`src/rtl/dmem_responder_pkg.sv`:
```
// Shared types and constants for the data-memory responder.
// Imported by the responder top and its storage array.
package dmem_responder_pkg;

  localparam int DATA_W = 32;

  typedef enum logic [1:0] {
    IDLE = 2'b00,
    WAIT = 2'b01,
    RESP = 2'b10
  } state_t;

  localparam logic LOAD  = 1'b0;
  localparam logic STORE = 1'b1;

endpackage

```
`src/rtl/dmem_responder_array.sv`:
```
// Synchronous single-port word array with registered read data.
// Storage is never reset; only the read register is.
module dmem_array
  import dmem_responder_pkg::*;
#(
  parameter int DEPTH = 32,
  parameter int IDX_W = 5
) (
  input  logic              clk_i,
  input  logic              rst_i,
  input  logic              we_i,
  input  logic              re_i,
  input  logic              zero_i,
  input  logic [IDX_W-1:0]  idx_i,
  input  logic [DATA_W-1:0] wdata_i,
  output logic [DATA_W-1:0] rdata_o
);

  logic [DATA_W-1:0] mem [DEPTH];

  always_ff @(posedge clk_i) begin
    if (we_i) mem[idx_i] <= wdata_i;
  end

  // zero_i masks the read of an out-of-range index
  always_ff @(posedge clk_i or negedge rst_i) begin
    if (!rst_i) begin
      rdata_o <= '0;
    end else if (re_i) begin
      rdata_o <= zero_i ? '0 : mem[idx_i];
    end
  end

endmodule

```
`src/rtl/dmem_responder.sv`:
```
// Multi-cycle data-memory slave: accepts one request, waits
// LATENCY cycles, then pulses ack with read data and error flag.
module dmem_responder
  import dmem_responder_pkg::*;
#(
  parameter int          DEPTH_WORDS = 32,
  parameter int          LATENCY     = 4,
  parameter logic [31:0] BASE_ADDR   = 32'h0
) (
  input  logic              clk_i,
  input  logic              rst_i,
  input  logic              req_i,
  input  logic              we_i,
  input  logic [31:0]       addr_i,
  input  logic [DATA_W-1:0] wdata_i,
  output logic              ready_o,
  output logic              busy_o,
  output logic              ack_o,
  output logic [DATA_W-1:0] rdata_o,
  output logic              err_o
);

  localparam int IDX_W =
    (DEPTH_WORDS > 1) ? $clog2(DEPTH_WORDS) : 1;

  if (LATENCY < 1 || LATENCY > 15) begin : g_lat_chk
    $error("dmem_responder: LATENCY must be 1..15");
  end

  state_t            state_q, state_d;
  logic [3:0]        cnt_q, cnt_d;
  logic              accept;
  logic              we_q;
  logic [31:0]       addr_q;
  logic [DATA_W-1:0] wdata_q;

  always_comb begin
    state_d = state_q;
    cnt_d   = cnt_q;
    accept  = 1'b0;
    unique case (state_q)
      IDLE: begin
        if (req_i) begin
          accept = 1'b1;
          if (LATENCY == 1) begin
            state_d = RESP;
          end else begin
            state_d = WAIT;
            cnt_d   = 4'(LATENCY - 1);
          end
        end
      end
      WAIT: begin
        cnt_d = cnt_q - 4'd1;
        if (cnt_q == 4'd1) state_d = RESP;
      end
      RESP: state_d = IDLE;
      default: state_d = IDLE;
    endcase
  end

  always_ff @(posedge clk_i or negedge rst_i) begin
    if (!rst_i) begin
      state_q <= IDLE;
      cnt_q   <= '0;
      we_q    <= LOAD;
      addr_q  <= '0;
      wdata_q <= '0;
    end else begin
      state_q <= state_d;
      cnt_q   <= cnt_d;
      if (accept) begin
        we_q    <= we_i;
        addr_q  <= addr_i;
        wdata_q <= wdata_i;
      end
    end
  end

  // With LATENCY 1, RESP is entered on the accepting edge,
  // so the request must come straight from the inputs.
  logic              idle;
  logic              cur_we;
  logic [31:0]       cur_addr;
  logic [DATA_W-1:0] cur_wdata;

  assign idle      = (state_q == IDLE);
  assign cur_we    = idle ? we_i    : we_q;
  assign cur_addr  = idle ? addr_i  : addr_q;
  assign cur_wdata = idle ? wdata_i : wdata_q;

  logic        borrow;
  logic [31:0] off;
  logic [31:0] word;
  logic        bad;
  logic        enter_resp;

  assign {borrow, off} = {1'b0, cur_addr} - {1'b0, BASE_ADDR};
  assign word = off >> 2;
  assign bad  = (cur_addr[1:0] != 2'b00) || borrow ||
                (word >= 32'(DEPTH_WORDS));

  assign enter_resp = (state_d == RESP) && (state_q != RESP);

  dmem_array #(
    .DEPTH (DEPTH_WORDS),
    .IDX_W (IDX_W)
  ) u_array (
    .clk_i   (clk_i),
    .rst_i   (rst_i),
    .we_i    (enter_resp && (cur_we == STORE) && !bad),
    .re_i    (enter_resp && (cur_we == LOAD)),
    .zero_i  (bad),
    .idx_i   (IDX_W'(word)),
    .wdata_i (cur_wdata),
    .rdata_o (rdata_o)
  );

  assign ready_o = idle;
  assign busy_o  = !idle;
  assign ack_o   = (state_q == RESP);
  assign err_o   = ack_o && bad;

endmodule

```
`config.mk`:
```
export PLATFORM = ihp-sg13g2
export DESIGN_NAME = dmem_responder
export DESIGN_NICKNAME = d
export VERILOG_FILES = /design/src/rtl/dmem_responder_pkg.sv /design/src/rtl/dmem_responder_array.sv /design/src/rtl/dmem_responder.sv
export SDC_FILE = /design/constraint.sdc
export NUM_CORES = 1
export LEC_CHECK = 0
export BUFFER_PORTS_ARGS = -buffer_cell sg13g2_buf_4
export CAP_MARGIN = 20
export CORE_MARGIN = 20
export CORE_UTILIZATION = 45
export CTS_CLUSTER_SIZE = 8
export DETAILED_ROUTE_END_ITERATION = 12
export GPL_TIMING_DRIVEN = 1
export PLACE_DENSITY_LB_ADDON = 0.15
export SKIP_CTS_REPAIR_TIMING = 1
export SLEW_MARGIN = 20
export SYNTH_ARGS = -nofsm -noshare
export SYNTH_HDL_FRONTEND = slang
export SYNTH_SLANG_ARGS = --single-unit
export TNS_END_PERCENT = 1
```
`constraint.sdc`:
```
create_clock -name clk_i -period 2 [get_ports clk_i]
set_input_delay 0.4 -clock clk_i [delete_from_list [all_inputs] [get_ports clk_i]]
set_output_delay 0.4 -clock clk_i [all_outputs]
set_load 0.1 [all_outputs]
```
==> summary.txt, run 1 <==
worst setup path category: flip-flop to output pin
height of the die: 498.3 um
Inserted Clock Buffers: 190
Nets: 6755
largest net degree at the start of global routing: 17
Slew Viols, Final: 0
CP max FO: 6
post-synthesis cell count: 4896
period utilization: 99.27%
final hold viol count: 0
clock tree from TritonCTS: built
MaxCap Viol Count: 0
H-tree depth: 5
final WL: 220500 um
Least-Margin Pin Slew: 783.4 ps
synthesized area: 0.09453 mm2
Pleak: 6526 nW
DR vias/cell: 6.068
via count: 40650
DR WL/cell: 32.91 um
Top FF cell, synth: dfrbpq_1
dpl ws: -188.7 ps
1st-iter DRT viols: 2086
crit-path cells: or2_1 > buf_8 > inv_8 > buf_16 > nand3_1 > buf_2 > a221oi_1 > nor2b_2 > buf_8
row cnt: 120
first-pass GRT wire length: 321100 um
Max Freq: 503.7 MHz
Remaining DRCs: 0
CP Buf/Inv Count: 5
Min-Delay Path Class: input pin to flip-flop
Metal2 WL: 105500 um
Post-DP Area: 0.1071 mm2
tap cell count: 0
Synth cell types: 31
RePlAce Congestion: 0.4950
final worst slack: 14.56 ps
share of post-route cells with drive strength above 1: 15.27%
final antenna-violating net count: 0
failing checks: fanout limit
worst-skew pair later-pin latency: 420 ps
drt first pass iters: 5
Metal3 WL: 108600 um
Die ar.: 0.2483 mm2
Fin Clk Skew: 13.64 ps
overall global routing resource usage: 11.21%
Finished Cell Area: 0.1168 mm2
outcome: complete, but fails checks
Yosys Warn Count: 1
initial antenna violation count: 2
io pins: 104
CTS root buf: buf_16
clock slew seen by the registers of the worst setup and hold paths: 30 ps
relative slew slack: 68.76%
crit path DAT: 1590 ps
Synth Area per Inst: 19.31 um2
post-route minimum period: 1985 ps
Seq/Total Area, Yosys: 58.42%
WL Metal4: 6239 um
DP HPWL: 169200 um
Critical Path Source Type: flip-flop
Initial Utilization: 45.51%
overall die width: 498.3 um
Final setup viols: 0
gr ovfl total: 0
Req. time, crit path: 1600 ps
Util after Layout: 56.24%
PortBufs: 103
register bit total from synthesis: 1127
crit path capture type: output pin
vias in the first global route: 41370
Core Region: 0.2077 mm2
max-fanout violation count: 1
clock sink count: 1127
max incr delay on CP: 220 ps
Clock Path Buffers: 4
RSZ-0062 raised after global routing: true
area delta synth->final: 23.58%
total power: 67.14 mW
Largest delay share family, worst path: buffers and inverters
# diodes: 0
Power Density: 574.7 mW/mm2
Most Frequent Cell on Critical Path: buf_8
Fillers: 10870
Max IR drop VDD: 54610 uV
crit path max-delay cell type: a221oi_1
-- final timing paths --
check / endpoint / startpoint / slack (ps) / depth (start not counted)
hold reg to reg: u_array.mem[9][13] / u_array.mem[9][13] / 280 / 2
min in group asynchronous: addr_q[1] / rst_i / 410 / 2
hold / removal: wdata_q[13] / wdata_i[13] / 170 / 2
setup / recovery: err_o / state_q[1] / 10 / 9
max in group asynchronous: u_array.rdata_o[13] / rst_i / 1210 / 3
setup reg to reg: u_array.rdata_o[27] / state_q[1] / 30 / 11
-- cell families (layout without fill, tap and decap cells) --
group | count (synthesis) | count (layout) | share of synthesized area, %
DFF | 1127 | 1127 | 58.42
AOI/OAI and AO/OA | 1906 | 1906 | 19.43
muxes | 73 | 73 | 1.401
buffers and inverters | 564 | 1344 | 10.53
other | 1 | 1024 | 0.007679
and+or+nand+nor | 1225 | 1225 | 10.21
-- where the power goes --
part / total, mW / internal [mW] / switching, mW
registers: 31.8 / 31.5 / 0.271
logic: 13.4 / 4.53 / 8.84
clock network: 22.0 / 14.8 / 7.22
-- cell usage in the layout (no fill, tap or decap), types with 8 or more instances in the layout --
master,count
buf_1,402
a21oi_1,305
dfrbpq_1,1127
buf_4,325
nand2_1,1033
nor4_2,29
a21o_1,34
tiehi,1024
nand2_2,33
mux2_1,68
a21oi_2,16
a22oi_1,516
nor2b_1,8
nor4_1,50
buf_8,211
buf_2,170
buf_16,229
and2_1,38
o21ai_1,1029
-- stage by stage --
stage,hold slack [ps],std cells,setup TNS (ps)
3_5_place_dp,276.2,6478,-3713
4_1_cts,55.31,6682,-3069
2_1_floorplan,262.6,5919,0
3_3_place_gp,271.1,6477,-702.9
5_1_grt,44.78,6699,-893.4
6_report,172.8,6699,0
-- layer usage --
layer   up-vias  share of wire [%]  GRT usage (%)
Metal1    20740                  -              -
Metal4        8                2.8         0.2501
Metal3      794                 49          20.24
Metal5        -              0.056              0
Metal2    19110                 48          24.70
-- layout make-up --
type | instances | area [um2] | area share, %
multi-input combinational | 3204 | 29590 | 25.33
clock inverter | 1 | 5.443 | 0.004659
clock buffer | 203 | 9208 | 7.882
sequential | 1127 | 55210 | 47.26
tie | 1024 | 7432 | 6.362
inverter | 6 | 45.36 | 0.03883
timing repair buffer | 1134 | 15330 | 13.13
-- sequential cells by signal (all words and copies together) (netlist names) --
name and count:
u_array.mem 1024, state_q 2, cnt_q 4, u_array.rdata_o 32, we_q 1, wdata_q 32, addr_q 32
-- synthesized netlist by cell type, types with 34 or more instances --
cell type / count / share of area, %
o21ai_1: 1029 / 9.9
buf_2: 69 / 0.66
buf_1: 157 / 1.2
nor4_1: 61 / 0.70
buf_4: 57 / 0.88
dfrbpq_1: 1127 / 58
and2_1: 38 / 0.36
nand2_1: 1034 / 7.9
buf_8: 237 / 5.9
a22oi_1: 516 / 5.9
buf_16: 38 / 1.8
mux2_1: 73 / 1.4
a21o_1: 34 / 0.46
a21oi_1: 321 / 3.1
(Power assumes the default switching activity.)
==> inputs of run 2 (changes only) <==
--- a/config.mk
+++ b/config.mk
@@ -7,7 +7,7 @@
 export LEC_CHECK = 0
 export BUFFER_PORTS_ARGS = -buffer_cell sg13g2_buf_4
 export CAP_MARGIN = 20
-export CORE_MARGIN = 20
+export CORE_MARGIN = 22
 export CORE_UTILIZATION = 45
 export CTS_CLUSTER_SIZE = 8
 export DETAILED_ROUTE_END_ITERATION = 12
==> run 2 against run 1 <==
  * The run still ends with fanout limit unresolved
  * Critical path depth up 3
  * Critical path type is now flip-flop to flip-flop
  * Highest routed layer unchanged
  * Final area down 0.99%
  * Register-to-register slack better by 40 ps
  * Total power up 0.14%
==> summary.txt, run 2 (same netlist as run 1, synthesis figures left out) <==
Metal3 WL: 108400 um
crit path max-delay cell type: nor4_2
overall global routing resource usage: 11.24%
Util after Layout: 55.23%
WL Metal4: 6691 um
most frequent cells in the layout: dfrbpq_1 (1127), nand2_1 (1031), o21ai_1 (1029), tiehi (1024), a22oi_1 (516)
Clock Path Buffers: 4
crit path capture type: flip-flop
Pleak: 6653 nW
Nets: 6736
PortBufs: 103
row cnt: 121
max FFs per register: 1024
worst-skew pair later-pin latency: 430 ps
first-pass GRT wire length: 323500 um
clock slew seen by the registers of the worst setup and hold paths: 20 ps
RePlAce Congestion: 0.4954
worst hold start: wdata_i[17]
Max IR drop VDD: 24000 uV
outcome: complete, but fails checks
final WL: 223100 um
Metal2 WL: 107900 um
tap cell count: 0
io pins: 104
Initial Utilization: 45.13%
failing checks: fanout limit
Fin Clk Skew: 14.41 ps
crit path from: state_q[1]
crit path DAT: 2230 ps
area of the multi-input gates: 0.02985 mm2
via count: 40680
Inserted Clock Buffers: 190
worst setup path category: flip-flop to flip-flop
Die ar.: 0.2523 mm2
Slew Viols, Final: 0
Fillers: 11140
setup_tns: 0 ps
final antenna-violating net count: 0
area delta synth->final: 22.36%
overall die width: 502.3 um
period utilization: 96.53%
MaxCap Viol Count: 0
post-route minimum period: 1931 ps
initial antenna violation count: 1
Core Region: 0.2094 mm2
Least-Margin Pin Slew: 714.9 ps
CP max FO: 8
CTS root buf: buf_16
final hold viol count: 0
Most flops, register: u_array.mem
crit-path cells: or2_1 > buf_4 > mux2_1 > buf_8 > buf_8 > buf_2 > buf_2 > a22oi_1 > a21oi_1 > nor4_2 > a21oi_2 > a21o_1
max incr delay on CP: 250 ps
DR vias/cell: 6.084
Reg-to-Reg Start: state_q[1]
DR WL/cell: 33.36 um
largest net degree at the start of global routing: 17
drt first pass iters: 5
relative slew slack: 71.49%
Remaining DRCs: 0
Req. time, crit path: 2300 ps
height of the die: 502.3 um
FF/Latch Area: 0.05521 mm2
clock sink count: 1127
Min-Delay Path Class: input pin to flip-flop
DP HPWL: 169800 um
RSZ-0062 raised after global routing: true
Final setup viols: 0
Max Freq: 518.0 MHz
H-tree depth: 5
vias in the first global route: 41380
share of post-route cells with drive strength above 1: 14.91%
Post-DP Area: 0.1056 mm2
commonest non-fill, non-tap cell in the layout: dfrbpq_1
Power Density: 581.2 mW/mm2
clock tree from TritonCTS: built
max-fanout violation count: 3
1st-iter DRT viols: 2213
Critical Path Source Type: flip-flop
gr ovfl total: 0
Finished Cell Area: 0.1157 mm2
[run 2: cell types whose count changed in the layout (fill, tap and decap cells not counted), moves of 3 or more]
cell       delta
a21oi_1       -6
a21oi_2       +6
antennanp     +6
buf_1        +35
buf_16       -11
buf_2        +16
buf_4         -5
buf_8        -54
mux2_1        +3
mux2_2        -3
nor4_1       -20
nor4_2       +20
[run 2: critical path: cells and delay by family, from the launching register on]
| family | cells | cell delay [ps] |
|---|---|---|
| compound gates | 4 | 480 |
| mux | 1 | 180 |
| buf+inv | 5 | 600 |
| simple gates | 2 | 360 |
| flops | 1 | 170 |
[run 2: metal layers]
metal / part of all wire [%] / global-route usage [%]
Metal2: 48 / 25.31
Metal3: 49 / 19.99
Metal4: 3.0 / 0.07736
Metal5: 0.027 / 0
[run 2: path summary, 6_finish.rpt]
kind,end,slack (ps),depth (start not counted)
worst max-delay path,u_array.rdata_o[20],70,12
worst min-delay path,wdata_q[17],170,2
worst max register to register,u_array.rdata_o[20],70,12
worst min register to register,u_array.mem[15][19],280,2
max in group asynchronous,u_array.rdata_o[11],1200,3
min in group asynchronous,wdata_q[9],260,1
[run 2: per-stage QoR]
step                setup slack [ps]  hold WS, ps  power, mW  instances
global placement              -264.5        270.7      45.37       6462
global route                  -137.7        52.08      69.33       6680
detailed placement            -266.9        275.9      45.35       6462
CTS                           -289.1        47.53      67.20       6666
floorplan                      138.8        262.6      39.18       5919
finish                         69.45        173.9      67.23       6686
[run 2: area by class of cell]
cell class                 instances  area share [%]
sequential                      1127           47.73
multi-input combinational       3204           25.80
timing repair buffer            1115           12.01
clock buffer                     203           7.961
tie                             1024           6.425
inverter                           6         0.03922
antenna                            6         0.02824
clock inverter                     1        0.004706
[run 2: where the power goes]
part           switching [mW]  total [mW]  internal [mW]
Combinational            9.00        13.5           4.49
Sequential              0.276        31.8           31.5
Clock                    7.20        22.0           14.8
==> inputs of run 3 (changes only) <==
--- a/config.mk
+++ b/config.mk
@@ -12,10 +12,12 @@
 export CTS_CLUSTER_SIZE = 8
 export DETAILED_ROUTE_END_ITERATION = 12
 export GPL_TIMING_DRIVEN = 1
+export HOLD_SLACK_MARGIN = 0.03
 export PLACE_DENSITY_LB_ADDON = 0.15
 export SKIP_CTS_REPAIR_TIMING = 1
 export SLEW_MARGIN = 20
 export SYNTH_ARGS = -nofsm -noshare
 export SYNTH_HDL_FRONTEND = slang
+export SYNTH_HIERARCHICAL = 1
 export SYNTH_SLANG_ARGS = --single-unit
 export TNS_END_PERCENT = 1
==> run 3 against run 2 <==
  * Clock power barely moved
  * Synthesized area rose by 6.1%
  * The flow still finishes with violations (fanout limit)
  * Final cell count fell by 12%
  * Sequential share of layout area fell by 4.1 points
  * Clock-buffer cell count did not move
  * Worst hold slack improved by 2.7 ps
  * Die area rose by 5.6%
  * Final area rose by 9.3%
  * Register-to-register slack barely moved
  * Utilization rose by 1.9 points
  * Largest cell class unchanged
  * Highest routed layer unchanged
==> summary.txt, run 3 <==
Req. time, crit path: 2300 ps
Final setup viols: 0
Initial Utilization: 45.36%
drt first pass iters: 5
register bit total from synthesis: 1127
dpl cells: 5637
DP HPWL: 164500 um
flop2flop setup slack: 60 ps
DR WL/cell: 36.86 um
crit path capture type: flip-flop
io pins: 104
Reg2Reg Depth: 11
crit path DAT: 2240 ps
top-count cell post-synth: mux2_1
Post-DP Area: 0.1167 mm2
WHS Endpoint: wdata_q[4]
commonest non-fill, non-tap cell in the layout: mux2_1
via count: 34780
Seq/Total Area, Yosys: 55.03%
RePlAce Congestion: 0.4635
Top FF cell, synth: dfrbpq_1
setup_tns: 0 ps
area delta synth->final: 25.99%
GRT Metal4 Usage: 0.1637%
hold path depth: 2
Reg-to-Reg Start: addr_q[30]
1st-iter DRT viols: 1550
final worst slack: 56.16 ps
synth top area cells: dfrbpq_1 (55%), mux2_1 (30%), nand3_1 (4.1%)
Min-Delay Path Class: input pin to flip-flop
Power Density: 588.9 mW/mm2
Yosys Warn Count: 4
final antenna-violating net count: 0
clock tree from TritonCTS: built
post-synthesis cell count: 4066
DR vias/cell: 5.945
CTS root buf: buf_16
CP max FO: 4
H-tree depth: 5
RSZ-0062 raised after global routing: true
Least-Margin Pin Slew: 412.1 ps
synthesized area: 0.1003 mm2
# diodes: 0
Most flops, register: u_array/mem
fin cells: 5851
failing checks: fanout limit
overall die width: 516.2 um
initial antenna violation count: 2
worst setup path category: flip-flop to flip-flop
Remaining DRCs: 0
Fillers: 10860
Nets: 5907
Post-synth top cells: mux2_1 (1638), dfrbpq_1 (1127), nand3_1 (454), buf_8 (163), buf_1 (136)
height of the die: 516.2 um
dpl ws: -485.3 ps
WL Metal4: 3291 um
Synth Area per Inst: 24.67 um2
Clock Path Buffers: 4
Pleak: 7025 nW
first-pass GRT wire length: 311200 um
largest area contributor in the netlist: dfrbpq_1
Metal2 WL: 115400 um
Yosys top cell area share: 55.03%
row cnt: 124
gr ovfl total: 0
layer with the highest usage: Metal2
max FFs per register: 1024
final WL: 215600 um
Core Region: 0.2212 mm2
Critical Path Source Type: flip-flop
PortBufs: 103
Max Freq: 514.4 MHz
final hold viol count: 0
clock slew seen by the registers of the worst setup and hold paths: 20 ps
Inserted Clock Buffers: 190
Die ar.: 0.2664 mm2
period utilization: 97.19%
Metal3 WL: 96940 um
largest net degree at the start of global routing: 17
Metal3 Use GR: 17.12%
MaxCap Viol Count: 0
outcome: complete, but fails checks
most frequent cells in the layout: mux2_1 (1635), dfrbpq_1 (1127), tiehi (1024), nand3_1 (454), buf_1 (295)
Fin Clk Skew: 14.92 ps
share of post-route cells with drive strength above 1: 17.18%
vias in the first global route: 37950
worst hold start: wdata_i[4]
worst-skew pair later-pin latency: 420 ps
Reg-to-Reg End: u_array/mem[8][2]
max-fanout violation count: 1
Slew Viols, Final: 0
grt Metal2 use: 24.86%
Max IR drop VDD: 14060 uV
clock sink count: 1127
overall global routing resource usage: 10.36%
Finished Cell Area: 0.1264 mm2
tap cell count: 0
relative slew slack: 83.57%
post-route minimum period: 1944 ps
Synth cell types: 32
-- run 3: cells by family after synthesis --
family / count (synthesis) / share of synthesized area (%)
buffers and inverters: 463 / 7.137
muxes: 1638 / 29.63
AOI/OAI and AO/OA: 43 / 0.3959
and+or+nand+nor: 794 / 7.801
DFF: 1127 / 55.03
other: 1 / 0.007234
-- run 3: metal layers --
layer   part of all wire, %  up-vias
Metal1                    -    18100
Metal3                   45      446
Metal2                   54    16240
Metal4                  1.5        2
Metal5               0.0019        -
-- run 3: through the flow --
step	hold slack (ps)	utilization [%]	power [mW]
after floorplan	263.8	-	44.34
after global placement	281.1	52.76	52.42
after detailed placement	284.3	52.76	52.52
after CTS	39.17	56.93	74.41
after global routing	34.61	57.15	76.71
final	176.5	57.15	74.43
-- run 3: final cells by class --
class | count | area, um2 | area share (%)
Sequential cell | 1127 | 55210 | 43.68
Multi-Input combinational cell | 2475 | 38100 | 30.14
Timing Repair Buffer | 1016 | 16410 | 12.98
Clock buffer | 203 | 9208 | 7.285
Tie cell | 1024 | 7432 | 5.880
Inverter | 5 | 27.22 | 0.02153
Clock inverter | 1 | 5.443 | 0.004307
-- run 3: worst max path at each step --
stage,startpoint,slack (ps),endpoint,cells past startpoint
finish,addr_q[30],60,u_array/mem[8][2],11
global route,state_q[1],-80,u_array/rdata_o[3],13
CTS,state_q[0],-260,u_array/mem[16][11],13
detailed placement,addr_i[29],-490,u_array/mem[16][17],13
global placement,addr_i[23],-450,u_array/mem[16][9],13
floorplan,addr_i[29],170,u_array/mem[24][10],12
-- run 3: critical path: stages, from the launching register on --
cell and delay [ps]:
dfrbpq_1 180, nor4_2 150, and3_1 150, a22oi_1 110, nand2b_2 150, nor2_2 110
nor2b_2 140, nand2b_1 90, nor3_1 260, buf_8 180, buf_2 130, mux2_1 170
-- run 3: power breakdown --
group          total [mW]  internal, mW  switching (mW)
Clock                22.0          14.8            7.22
Combinational        20.4          9.96            10.4
Sequential           32.1          31.8           0.315
Total                74.4          56.5            17.9
